$ cat config.mk
export PLATFORM = asap7
export DESIGN_NAME = fifo_unpack_flat
export DESIGN_NICKNAME = d
export VERILOG_FILES = /design/src/rtl/fifo_unpack_if.sv /design/src/rtl/fifo_unpack.sv /design/src/flat_wrapper.sv
export SDC_FILE = /design/constraint.sdc
export NUM_CORES = 1
export LEC_CHECK = 0
export BUFFER_PORTS_ARGS = -buffer_cell BUFx2_ASAP7_75t_R
export CORE_MARGIN = 1.5
export CORE_UTILIZATION = 40
export CORNER = WC
export DETAILED_ROUTE_END_ITERATION = 8
export MAX_ROUTING_LAYER = M5
export PLACE_DENSITY = 0.63
export SLEW_MARGIN = 20
export SYNTH_ARGS = -nofsm -noshare
export SYNTH_HDL_FRONTEND = slang
export SYNTH_SLANG_ARGS = --single-unit
export TNS_END_PERCENT = 20
$ cat constraint.sdc
# times in ps, capacitances in fF
create_clock -name clk -period 530 [get_ports clk]
set_clock_uncertainty 5 [all_clocks]
set_input_delay 106 -clock clk [delete_from_list [all_inputs] [get_ports clk]]
set_output_delay 106 -clock clk [all_outputs]
set_load 2 [all_outputs]
$ cat src/rtl/fifo_unpack_if.sv
// Handshake bundle for the word-to-nibble unpacking FIFO.
// slave = FIFO side, master = producer/consumer side.
interface fifo_unpack_if;
   logic        fifo_wr_valid_i;
   logic [31:0] fifo_wr_data_i;
   logic [2:0]  fifo_wr_last_i;
   logic        fifo_data_avail_o;
   logic        fifo_rd_valid_i;
   logic [3:0]  fifo_rd_data_o;
   logic        fifo_rd_last_o;
   logic        fifo_flush_i;
   logic        fifo_flush_done_o;
   logic        fifo_empty_o;
   logic        fifo_full_o;

   modport slave (
      input  fifo_wr_valid_i, fifo_wr_data_i, fifo_wr_last_i,
      input  fifo_rd_valid_i, fifo_flush_i,
      output fifo_data_avail_o, fifo_rd_data_o, fifo_rd_last_o,
      output fifo_flush_done_o, fifo_empty_o, fifo_full_o
   );

   modport master (
      output fifo_wr_valid_i, fifo_wr_data_i, fifo_wr_last_i,
      output fifo_rd_valid_i, fifo_flush_i,
      input  fifo_data_avail_o, fifo_rd_data_o, fifo_rd_last_o,
      input  fifo_flush_done_o, fifo_empty_o, fifo_full_o
   );
endinterface

$ cat src/rtl/fifo_unpack.sv
// Four-word FIFO that unpacks 32-bit words into 4-bit nibbles,
// LSB first, with a level-triggered drain-and-report flush.
module fifo_unpack (
   input  logic        clk,
   input  logic        reset_n,
   fifo_unpack_if.slave f
);
   localparam logic [1:0] ST_IDLE  = 2'd0;
   localparam logic [1:0] ST_DRAIN = 2'd1;
   localparam logic [1:0] ST_DONE  = 2'd2;

   logic [31:0] mem_data_q [4];
   logic [2:0]  mem_last_q [4];

   logic [2:0] wr_ptr_q, wr_ptr_d;
   logic [2:0] rd_ptr_q, rd_ptr_d;
   logic [2:0] rd_col_q, rd_col_d;
   logic       flush_q, flush_d;
   logic [1:0] state_q, state_d;

   logic        empty, full;
   logic        wr_en, wr_acc, rd_acc;
   logic        start, rd_last;
   logic [1:0]  rd_idx;
   logic [31:0] cur_data;

   assign empty  = (wr_ptr_q == rd_ptr_q);
   assign full   = (wr_ptr_q[1:0] == rd_ptr_q[1:0])
                 & (wr_ptr_q[2] != rd_ptr_q[2]);
   assign rd_idx = rd_ptr_q[1:0];
   assign cur_data = mem_data_q[rd_idx];
   assign rd_last  = ~empty & (rd_col_q == mem_last_q[rd_idx]);

   // Writes are only locked out once the drain has actually begun.
   assign wr_en  = (state_q == ST_IDLE);
   assign wr_acc = f.fifo_wr_valid_i & ~full & wr_en;
   assign rd_acc = f.fifo_rd_valid_i & ~empty;
   assign start  = f.fifo_flush_i & ~flush_q;

   assign f.fifo_data_avail_o = ~empty;
   assign f.fifo_rd_data_o    = cur_data[{rd_col_q, 2'b00} +: 4];
   assign f.fifo_rd_last_o    = rd_last;
   assign f.fifo_empty_o      = empty;
   assign f.fifo_full_o       = full;
   assign f.fifo_flush_done_o = (state_q == ST_DONE);

   always_comb begin
      wr_ptr_d = wr_ptr_q;
      rd_ptr_d = rd_ptr_q;
      rd_col_d = rd_col_q;
      flush_d  = f.fifo_flush_i;
      state_d  = state_q;
      if (wr_acc) wr_ptr_d = wr_ptr_q + 3'd1;
      if (rd_acc) begin
         if (rd_last) begin
            rd_col_d = 3'd0;
            rd_ptr_d = rd_ptr_q + 3'd1;
         end else begin
            rd_col_d = rd_col_q + 3'd1;
         end
      end
      unique case (state_q)
         ST_IDLE:  if (start) state_d = ST_DRAIN;
         ST_DRAIN: if (empty) state_d = ST_DONE;
         ST_DONE:  state_d = ST_IDLE;
         default:  state_d = ST_IDLE;
      endcase
   end

   always_ff @(posedge clk or negedge reset_n) begin
      if (!reset_n) begin
         wr_ptr_q <= 3'd0;
         rd_ptr_q <= 3'd0;
         rd_col_q <= 3'd0;
         flush_q  <= 1'b0;
         state_q  <= ST_IDLE;
      end else begin
         wr_ptr_q <= wr_ptr_d;
         rd_ptr_q <= rd_ptr_d;
         rd_col_q <= rd_col_d;
         flush_q  <= flush_d;
         state_q  <= state_d;
      end
   end

   // Storage carries no reset; pointers alone define validity.
   always_ff @(posedge clk) begin
      if (wr_acc) begin
         mem_data_q[wr_ptr_q[1:0]] <= f.fifo_wr_data_i;
         mem_last_q[wr_ptr_q[1:0]] <= f.fifo_wr_last_i;
      end
   end
endmodule

$ cat src/flat_wrapper.sv
// flat-port wrapper written by rule: the top's interface ports become plain ports
module fifo_unpack_flat 
  (clk, reset_n, f_fifo_wr_valid_i, f_fifo_wr_data_i, f_fifo_wr_last_i, f_fifo_rd_valid_i, f_fifo_flush_i, f_fifo_data_avail_o, f_fifo_rd_data_o, f_fifo_rd_last_o, f_fifo_flush_done_o, f_fifo_empty_o, f_fifo_full_o);
  fifo_unpack_if f_i ();
  input  logic clk;
  input  logic reset_n;
  input wire logic [$bits(f_i.fifo_wr_valid_i)-1:0] f_fifo_wr_valid_i;
  input wire logic [$bits(f_i.fifo_wr_data_i)-1:0] f_fifo_wr_data_i;
  input wire logic [$bits(f_i.fifo_wr_last_i)-1:0] f_fifo_wr_last_i;
  input wire logic [$bits(f_i.fifo_rd_valid_i)-1:0] f_fifo_rd_valid_i;
  input wire logic [$bits(f_i.fifo_flush_i)-1:0] f_fifo_flush_i;
  output wire logic [$bits(f_i.fifo_data_avail_o)-1:0] f_fifo_data_avail_o;
  output wire logic [$bits(f_i.fifo_rd_data_o)-1:0] f_fifo_rd_data_o;
  output wire logic [$bits(f_i.fifo_rd_last_o)-1:0] f_fifo_rd_last_o;
  output wire logic [$bits(f_i.fifo_flush_done_o)-1:0] f_fifo_flush_done_o;
  output wire logic [$bits(f_i.fifo_empty_o)-1:0] f_fifo_empty_o;
  output wire logic [$bits(f_i.fifo_full_o)-1:0] f_fifo_full_o;
  assign f_i.fifo_wr_valid_i = f_fifo_wr_valid_i;
  assign f_i.fifo_wr_data_i = f_fifo_wr_data_i;
  assign f_i.fifo_wr_last_i = f_fifo_wr_last_i;
  assign f_i.fifo_rd_valid_i = f_fifo_rd_valid_i;
  assign f_i.fifo_flush_i = f_fifo_flush_i;
  assign f_fifo_data_avail_o = f_i.fifo_data_avail_o;
  assign f_fifo_rd_data_o = f_i.fifo_rd_data_o;
  assign f_fifo_rd_last_o = f_i.fifo_rd_last_o;
  assign f_fifo_flush_done_o = f_i.fifo_flush_done_o;
  assign f_fifo_empty_o = f_i.fifo_empty_o;
  assign f_fifo_full_o = f_i.fifo_full_o;
  fifo_unpack u_core (.clk(clk), .reset_n(reset_n), .f(f_i));
endmodule
==> metrics.cfg, run 1 <==
[place]
dpl.hpwl_um = 1560
portBuffers = 48
gp_congestion = 0.605
pre_cts_slack_ps = -48.8

[sta]
tns_ps = -1058
whs_ps = 14.6
layout_min_cycle_time_ps = 701
tightest_slew_ps = 194
finalSetupViolCount = 30
post-route-period-util = 1.32
worst_slack_ps = -171
rsz0062_at_grt = yes
fmax_mhz = 1430
relSlewSlack = 0.395
maxSlewViolCount = 0
finalHoldViolations = 0

[detailed_routing]
vias = 7503
dr_wl_m3_um = 1090
drtIter0Drc = 226
drcViolationCount = 0
drt_pass1_iterations = 3
m4RoutedLength_um = 161
routed_wl_um = 2330
viasPerCell = 7.05
m2_length_um = 1030
wire_per_inst_um = 2.19
postRouteAntennaNets = 0

[clock_tree]
cts-root-buf = BUFx4
cts_tree = done
cts_buffer_depth = 2
path_clk_slew_ps = 24
h-tree-depth = 4
clkSinkCount = 152
clock_latency_ps = 125
cts_buffers = 17

[power_and_ir_drop]
pwr-share-clk = 0.153
peakVddDrop_mv = 7.44
total_power_mw = 1.85
cellPowerDensity_nw_per_um2 = 14700
switching_share = 0.330
switching_power_mw = 0.609
p_seq_frac = 0.326
power.internal_mw = 1.24
comb_power_share = 0.521
p_leak_nw = 1510

[setup_path]
critical_path_class = reg -> out
start_kind = flip-flop
worstPathRequired_ps = 419
critPathMaxFanout = 8
arrival_ps = 590
end_kind = primary output

[layout]
nets = 972
antennaDiodeCount = 0
syn2layout_area_growth_pct = 17.4
utilization = 0.475
drive_gt1_frac = 0.351

[global_route]
grt_pass1_wl_um = 3610
gr-total-overflow = 0
grt_use_total = 0.0998
grt_max_degree = 40
grt_pass1_vias = 6791

[floorplanning]
die-area_um2 = 374
coreArea_um2 = 264
die_h_um = 19.3
die_x_um = 19.3
boundaryPins = 49
rows = 60
initial_utilization = 0.404

[synthesis]
yosys_warnings = 1
yosys.area_share.simple = 0.199
ys_seq_elements = 152
syn_inst = 834
synth.avg_cell_area_um2 = 0.128
seq_area_frac_synth = 0.425
synth_cell_types = 37
synth_fa_ha_area_frac = 0
synth_area_um2 = 107
synth_comb_area_leader = compound AO/OA/AOI/OAI gates
synthXorXnorAreaFrac = 0.0168
synth-compound-area-share = 0.275

[status]
status = finished, violations left
violations = setup timing

[run]
cap_violations = 0

[min_path]
hp-class = in -> reg

cells in the mapped netlist:
library cell / count / area share
TIEHIx1: 1 / 0.00041
OR4x1: 1 / 0.00096
BUFx2: 46 / 0.031
XNOR2x1: 1 / 0.0016
NAND2x1: 57 / 0.047
NAND3x2: 1 / 0.0027
XOR2x1: 1 / 0.0016
BUFx3: 8 / 0.0066
BUFx6f: 3 / 0.0041
AO221x2: 2 / 0.0030
OAI21x1: 1 / 0.0011
OA21x2: 49 / 0.047
AND4x1: 1 / 0.00096
DFFHQNx1: 140 / 0.38
NOR3x1: 1 / 0.0015
AO21x1: 158 / 0.13
OR2x2: 2 / 0.0016
XOR2x2: 4 / 0.0060
INVx3: 1 / 0.00068
DFFASRHQNx1: 12 / 0.043
INVx1: 78 / 0.032
OR3x1: 24 / 0.020
OA211x2: 63 / 0.069
AO21x2: 22 / 0.021
BUFx12f: 2 / 0.0049
OA221x2: 1 / 0.0022
AND5x2: 2 / 0.0055
AND3x1: 36 / 0.029
NOR2x1: 91 / 0.075
AND2x4: 3 / 0.0041
AND2x2: 7 / 0.0057
AOI211x1: 1 / 0.0016
AO221x1: 1 / 0.0014
XNOR2x2: 5 / 0.0075
BUFx4f: 4 / 0.0044
OR3x2: 1 / 0.00096
NAND2x2: 3 / 0.0041
path summary, 6_finish.rpt:
check	from	to	slack [ps]	depth (start not counted)
min in group asynchronous	reset_n	u_core.rd_ptr_q[2]	21	3
setup reg to reg	u_core.rd_ptr_q[0]	u_core.rd_ptr_q[2]	-5	9
setup / recovery	u_core.rd_ptr_q[0]	f_fifo_rd_data_o[0]	-171	9
hold reg to reg	u_core.mem_data_q[1][22]	u_core.mem_data_q[1][22]	92	2
max in group asynchronous	reset_n	u_core.rd_col_q[1]	415	4
hold / removal	f_fifo_wr_data_i[12]	u_core.mem_data_q[2][12]	15	2
per-layer routing:
| layer | vias to the layer above | part of all wire | global-route usage |
|---|---|---|---|
| M7 | - | 0 | - |
| M6 | 0 | 0 | - |
| M5 | 0 | 0.021 | 0.0175 |
| M4 | 43 | 0.069 | 0.0189 |
| M3 | 331 | 0.47 | 0.148 |
| M2 | 4137 | 0.44 | 0.190 |
| M1 | 2992 | - | - |
state kept, by name, indices dropped and copies added (netlist names):
| name | flops |
|---|---|
| u_core.mem_data_q | 128 |
| u_core.mem_last_q | 12 |
| u_core.rd_col_q | 3 |
| u_core.rd_ptr_q | 3 |
| u_core.wr_ptr_q | 3 |
| u_core.state_q | 2 |
| u_core.flush_q | 1 |
layout by cell type (no fill, tap or decap), drive strengths merged, types with 2 or more instances in the layout:
cell	instances
AO21	180
BUF	154
DFFHQN	140
NOR2	91
INV	86
OA211	63
NAND2	60
OA21	49
AND3	36
OR3	25
DFFASRHQN	12
TIEHI	12
AND2	11
XNOR2	6
XOR2	5
AO221	3
OR2	2
AND5	2
power by group through the flow:
stage | logic, mW | registers (mW) | clock network [mW]
2_1_floorplan | 0.755 | 0.603 | 0
3_3_place_gp | 0.886 | 0.612 | 0
3_5_place_dp | 0.890 | 0.612 | 0
4_1_cts | 0.926 | 0.603 | 0.285
5_1_grt | 1.01 | 0.610 | 0.294
6_report | 0.964 | 0.602 | 0.283
logic make-up (layout without fill, tap and decap cells):
logic type | Yosys count | count (layout)
other | 1 | 12
AOI/OAI and AO/OA | 298 | 298
xor gates and xnor gates | 11 | 11
and+or+nand+nor | 230 | 231
DFF | 152 | 152
buffers and inverters | 142 | 240
layout make-up:
cell class	count	area, µm²
Fill cell	1343	139
Multi-Input combinational cell	540	52.6
Sequential cell	152	45.4
Timing Repair Buffer	130	13.8
Clock buffer	24	5.47
Inverter	79	3.53
Tap cell	120	3.50
Clock inverter	7	0.569
Tie cell	12	0.525
worst max-delay path, cell delays in order (launching register included):
cell and delay (ps):
DFFASRHQNx1 98, BUFx6f 44, BUFx12f 33, NAND2x1 14, OA211x2 56, OR3x1 54, OA211x2 58, OR3x1 45
OA21x2 30, BUFx6f 27
through the flow:
step | instance area [µm²] | std cells
after global placement | 115 | 1012
after CTS | 124 | 1056
after detailed placement | 115 | 1012
final | 125 | 1064
after global routing | 125 | 1064
after floorplan | 108 | 845
timing repair:
| action | 4_1_cts | 5_1_grt |
|---|---|---|
| gates cloned | 4 | 1 |
| setup endpoints to repair | 150 | 146 |
| hold buffers | 4 | 1 |
| hold endpoints to repair | 13 | 1 |
| setup buffers | 5 | 6 |
| pin swaps | 4 | 7 |
| resized for setup | 37 | 31 |
(Power assumes the default switching activity.)
==> run 2, diff against run 1 <==
--- a/constraint.sdc
+++ b/constraint.sdc
@@ -5,2 +5,2 @@
 set_output_delay 106 -clock clk [all_outputs]
-set_load 2 [all_outputs]
+set_load 1 [all_outputs]
==> run 2 against run 1 <==
The run still ends with setup timing unresolved; register-to-register slack worse by 38 ps; clock power rose by 6%; non-clock buffer count rose by 21; sequential power up 2%; combinational power grew 6%; critical endpoint is now f_fifo_rd_data_o[2]; highest routed layer unchanged.
==> metrics.cfg, run 2 (synthesized netlist as in run 1, its figures left out) <==
[global_route]
grt_pass1_vias = 6839
grt_pass1_wl_um = 3650
grt_use_total = 0.102
gr-total-overflow = 0
grt_max_degree = 39

[layout]
final_common_cell = AO21x1
utilization = 0.497
syn2layout_area_growth_pct = 23.0
drive_gt1_frac = 0.391
nets = 994
final_cell_mix = 158 x AO21x1, 140 x DFFHQNx1, 74 x INVx1
largest_reg_flops = 128
antennaDiodeCount = 0

[setup_path]
max_stage_delay_ps = 100
worstPathRequired_ps = 419
end_kind = primary output
cpMaxStageDelayCell = DFFASRHQNx1
critical_path_class = reg -> out
crit_buf_inv = 4
crit_chain = BUFx6f, BUFx12f, BUFx12f, OA211x2, OR3x1, OA211x2, OR3x1, OA21x2, BUFx3
critPathMaxFanout = 5
start_kind = flip-flop
crit_family = compound AO/OA/AOI/OAI gates
rr_worst_depth = 11
arrival_ps = 588
reg2reg_slack_ps = -43
crit_cells = 9

[min_path]
hold_path_depth = 2
hp-class = in -> reg

[detailed_routing]
viasPerCell = 7.18
vias = 7803
routed_wl_um = 2470
drcViolationCount = 0
postRouteAntennaNets = 0
drt_pass1_iterations = 4
drtIter0Drc = 166
wire_per_inst_um = 2.27

[sta]
worst_slack_ps = -169
post-route-period-util = 1.32
layout_min_cycle_time_ps = 699
relSlewSlack = 0.547
fmax_mhz = 1430
whs_ps = 13.2
finalSetupViolCount = 150
tightest_slew_ps = 145
finalHoldViolations = 0
maxSlewViolCount = 0
rsz0062_at_grt = yes

[run]
cap_violations = 0

[floorplanning]
die-area_um2 = 374
rows = 60
die_x_um = 19.3
die_h_um = 19.3
boundaryPins = 49
initial_utilization = 0.404
coreArea_um2 = 264

[status]
violations = setup timing
status = finished, violations left

[clock_tree]
path_clk_slew_ps = 25
clock_latency_ps = 127
cts_buffers = 17
clkSinkCount = 152
h-tree-depth = 4
cts_buffer_depth = 2
cts-root-buf = BUFx4
cts_tree = done

[place]
dpl.hpwl_um = 1600
portBuffers = 48
gp_congestion = 0.595

[power_and_ir_drop]
peakVddDrop_mv = 6.53
cellPowerDensity_nw_per_um2 = 14700
p_leak_nw = 1640

-- run 2: cell types whose count changed in the layout (fill, tap and decap cells not counted), sizes merged --
cell     before  now
AND5          2    3
BUF         154  175
CKINVDC       0    1
-- run 2: worst paths after layout --
path | start | end
max | u_core.rd_ptr_q[1] | f_fifo_rd_data_o[2]
min | f_fifo_wr_data_i[9] | u_core.mem_data_q[2][9]
max reg2reg | u_core.rd_ptr_q[0] | u_core.mem_data_q[2][12]
min in group asynchronous | reset_n | u_core.wr_ptr_q[0]
max in group asynchronous | reset_n | u_core.state_q[1]
min reg2reg | u_core.mem_data_q[0][11] | u_core.mem_data_q[0][11]
-- run 2: timing repair --
action                     in CTS  in global routing
hold buffers                    4                  1
setup buffers                  16                  5
hold endpoints to repair       13                  1
cloned                          5                  6
gates resized for setup        65                 55
setup endpoints to repair     147                146
pin swaps                      28                 23
-- run 2: report_power, final --
part           switching [mW]  internal, mW
clock network           0.111         0.190
registers              0.0918         0.521
logic                   0.434         0.585
total                   0.637          1.30
-- run 2: final cells by class --
type / count / area [µm²]
multi-input combinational: 541 / 54.2
clock buffer: 24 / 5.79
clock inverter: 8 / 0.933
tie: 12 / 0.525
timing repair buffer: 151 / 17.5
fill: 1368 / 133
sequential: 152 / 45.4
inverter: 79 / 3.54
tap: 120 / 3.50
-- run 2: per-stage QoR --
step / setup TNS, ps / area, µm² / setup WS (ps) / instances / power [mW]
after floorplan: -0.648 / 108 / -0.648 / 845 / 1.35
after global placement: -3452 / 116 / -45.8 / 1019 / 1.50
after detailed placement: -3696 / 116 / -48.1 / 1019 / 1.51
after CTS: -2564 / 128 / -170 / 1076 / 1.89
after global routing: -6771 / 131 / -185 / 1087 / 2.00
final: -5012 / 131 / -169 / 1087 / 1.93
-- run 2: layer usage --
metal  vias up  wire, µm  global-route usage
M1        3041         -                   -
M2        4343      1080               0.203
M3         378      1150               0.144
M4          41       185              0.0204
M5           0        50              0.0151
M6           0         0                   -
M7           -         0                   -
==> run 3, diff against run 2 <==
ABC_AREA = 1   (was not set)
PLACE_DENSITY = 0.62   (was 0.63)
SKIP_LAST_GASP = 1   (was not set)
==> run 3 against run 2 <==
Non-clock buffer count decreased by 13; sequential power increased by 3.9%; setup slack improved by 34 ps; via count decreased by 7.9%; critical endpoint is now f_fifo_rd_data_o[1]; synthesized cell count decreased by 1.6%; register-to-register slack improved by 48 ps; the run still ends with setup timing unresolved; critical path type unchanged; combinational power decreased by 20%; clock-buffer cell count decreased by 6.
==> metrics.cfg, run 3 <==
[global_route]
grt_max_degree = 32
grt_pass1_wl_um = 3490
grt_pass1_vias = 6660
gr-total-overflow = 0
grt_use_total = 0.0881

[place]
gp_congestion = 0.596
pre_cts_slack_ps = -14.9
place_area_um2 = 121
dpl.hpwl_um = 1590
portBuffers = 48

[sta]
tightest_slew_ps = 136
post-route-period-util = 1.26
relSlewSlack = 0.576
maxSlewViolCount = 0
rsz0062_at_grt = yes
worst_slack_ps = -135
whs_ps = 15.2
finalHoldViolations = 0
fmax_mhz = 1500
finalSetupViolCount = 8
layout_min_cycle_time_ps = 665

[layout]
nFillCells = 1422
antennaDiodeCount = 0
multiInputGateArea_um2 = 57.8
largest_reg_flops = 128
fin_area_um2 = 128
nets = 970
final_common_cell = OAI21x1
seq_area_um2 = 45.4
syn2layout_area_growth_pct = 11.6
final_cell_mix = 143 x OAI21x1, 140 x DFFHQNx1, 121 x NAND2x1
drive_gt1_frac = 0.243

[clock_tree]
path_clk_slew_ps = 27
clock_latency_ps = 126
cts_buffer_depth = 2
h-tree-depth = 4
cts_buffers = 17
cts-root-buf = BUFx4
clkSinkCount = 152
cts_tree = done

[synthesis]
synth_area_um2 = 115
yosys_warnings = 1
synth_top_area_frac = 0.355
yosysMostFrequentCell = OAI21x1
synthTopCellsByArea = DFFHQNx1 35%, OAI21x1 14%, NAND2x1 9.2%
yosysTopAreaCell = DFFHQNx1
yosys-top-cells-count = 143 x OAI21x1, 140 x DFFHQNx1, 121 x NAND2x1
seq_area_frac_synth = 0.394
synth_cell_types = 35
synth.avg_cell_area_um2 = 0.140
syn_inst = 821
synthFlopType = DFFHQNx1
ys_seq_elements = 152
synthArstFlopShare = 0.0789

[setup_path]
end_kind = primary output
crit_buf_inv = 3
critPathMaxFanout = 27
critical_path_class = reg -> out
worstPathRequired_ps = 419
crit_cells = 9
rr_worst_depth = 11
start_kind = flip-flop
cpMaxStageDelayCell = DFFASRHQNx1
reg2reg_slack_ps = 5
crit_chain = INVx3, BUFx10, NOR2x1, OA21x2, OAI21x1, AO21x1, AO21x1, NAND2x1, BUFx2
crit_top_cell = AO21x1
arrival_ps = 554
timing.rr.end = u_core.rd_col_q[2]
max_stage_delay_ps = 121
crit_start = u_core.rd_ptr_q[0]
r2r-start = u_core.rd_ptr_q[1]
crit_family = compound AO/OA/AOI/OAI gates
critPathCapture = f_fifo_rd_data_o[1]

[power_and_ir_drop]
pwr-share-clk = 0.146
peakVddDrop_mv = 4.32
cellPowerDensity_nw_per_um2 = 13300
comb_power_share = 0.480
p_seq_frac = 0.374
p_leak_nw = 1450
switching_share = 0.387
switching_power_mw = 0.659
power.internal_mw = 1.04

[run]
cap_violations = 0

[status]
violations = setup timing
status = finished, violations left

[floorplanning]
die-area_um2 = 398
coreArea_um2 = 283
boundaryPins = 49
die_x_um = 20.0
rows = 62
die_h_um = 20.0
initial_utilization = 0.407

[detailed_routing]
postRouteAntennaNets = 0
vias = 7184
routed_wl_um = 2210
viasPerCell = 6.73
drcViolationCount = 0
drt_pass1_iterations = 3
drtIter0Drc = 119
wire_per_inst_um = 2.07

[min_path]
hp-class = in -> reg

==> run 3: cell types whose count changed in the layout (fill, tap and decap cells not counted), sizes merged, moves of 19 or more <==
| cell | before | now |
|---|---|---|
| OA21 | 49 | 22 |
| OA211 | 63 | 1 |
| AOI21 | 0 | 32 |
| BUF | 175 | 156 |
| AO21 | 180 | 98 |
| AND3 | 36 | 5 |
| OAI21 | 1 | 143 |
| INV | 86 | 55 |
| NAND2 | 60 | 121 |
| OR3 | 25 | 4 |
==> run 3: worst reg2reg max path: cells and delay by family (launching register included) <==
kind,cells,stage delay (ps)
buffers and inverters,4,179
AOI/OAI and AO/OA,2,49
DFF,1,107
and+or+nand+nor,5,151
==> run 3: cells by family (layout without fill, tap and decap cells) <==
group | Yosys count | after routing | synth area share
AOI/OAI and AO/OA | 308 | 308 | 0.293
and+or+nand+nor | 244 | 244 | 0.195
DFF | 152 | 152 | 0.394
buffers and inverters | 106 | 217 | 0.103
xor gates and xnor gates | 10 | 10 | 0.0139
other | 1 | 12 | 0.000380
==> run 3: metal layers <==
| metal | GRT usage | up-vias | routed length (µm) |
|---|---|---|---|
| M1 | - | 2926 | - |
| M2 | 0.163 | 3964 | 964 |
| M3 | 0.133 | 253 | 1070 |
| M4 | 0.0177 | 41 | 130 |
| M5 | 0.0164 | 0 | 48 |
| M6 | - | 0 | 0 |
| M7 | - | - | 0 |
==> run 3: stage by stage <==
| stage | setup TNS (ps) | cells | util | power, mW |
|---|---|---|---|---|
| global placement | -35.5 | 1025 | 0.426 | 1.45 |
| finish | -839 | 1067 | 0.454 | 1.70 |
| CTS | -878 | 1063 | 0.451 | 1.70 |
| floorplan | 0 | 832 | - | 1.34 |
| detailed placement | -42.2 | 1025 | 0.426 | 1.45 |
| global route | -1015 | 1067 | 0.454 | 1.77 |
==> run 3: how the worst min path moves through the flow <==
stage                                  start                        to  slack, ps  cells past startpoint
finish                  f_fifo_wr_data_i[26]  u_core.mem_data_q[3][26]         15                      2
global route             f_fifo_wr_data_i[6]   u_core.mem_data_q[3][6]          9                      2
CTS                           f_fifo_flush_i            u_core.flush_q          2                      2
detailed placement  u_core.mem_data_q[1][16]  u_core.mem_data_q[1][16]         71                      1
global placement    u_core.mem_data_q[1][16]  u_core.mem_data_q[1][16]         70                      1
floorplan            u_core.mem_data_q[0][2]   u_core.mem_data_q[0][2]         68                      1
==> run 3: what timing repair did <==
| item | 4_1_cts | 5_1_grt |
|---|---|---|
| gates cloned | 1 | 0 |
| setup buffers | 1 | 3 |
| gates resized for setup | 6 | 15 |
| pin swaps | 0 | 7 |
| hold buffers | 4 | 1 |
| setup endpoints to repair | 8 | 10 |
| endpoints found under the hold margin | 13 | 1 |
==> run 3: final cells by class <==
cell class              instances  share of cell area
tie cells                      12             0.00409
flip-flops and latches        152               0.354
repair buffers                138              0.0973
clock inverters                14              0.0212
clock buffers                  18              0.0278
well taps                     124              0.0282
inverters                      47              0.0172
multi-input cells             562               0.451
==> run 3: power by group through the flow <==
stage	combinational, mW	sequential, mW	clock (mW)
2_1_floorplan	0.701	0.637	0
6_report	0.817	0.637	0.248
3_3_place_gp	0.797	0.648	0
5_1_grt	0.864	0.647	0.260
3_5_place_dp	0.802	0.648	0
4_1_cts	0.811	0.638	0.251
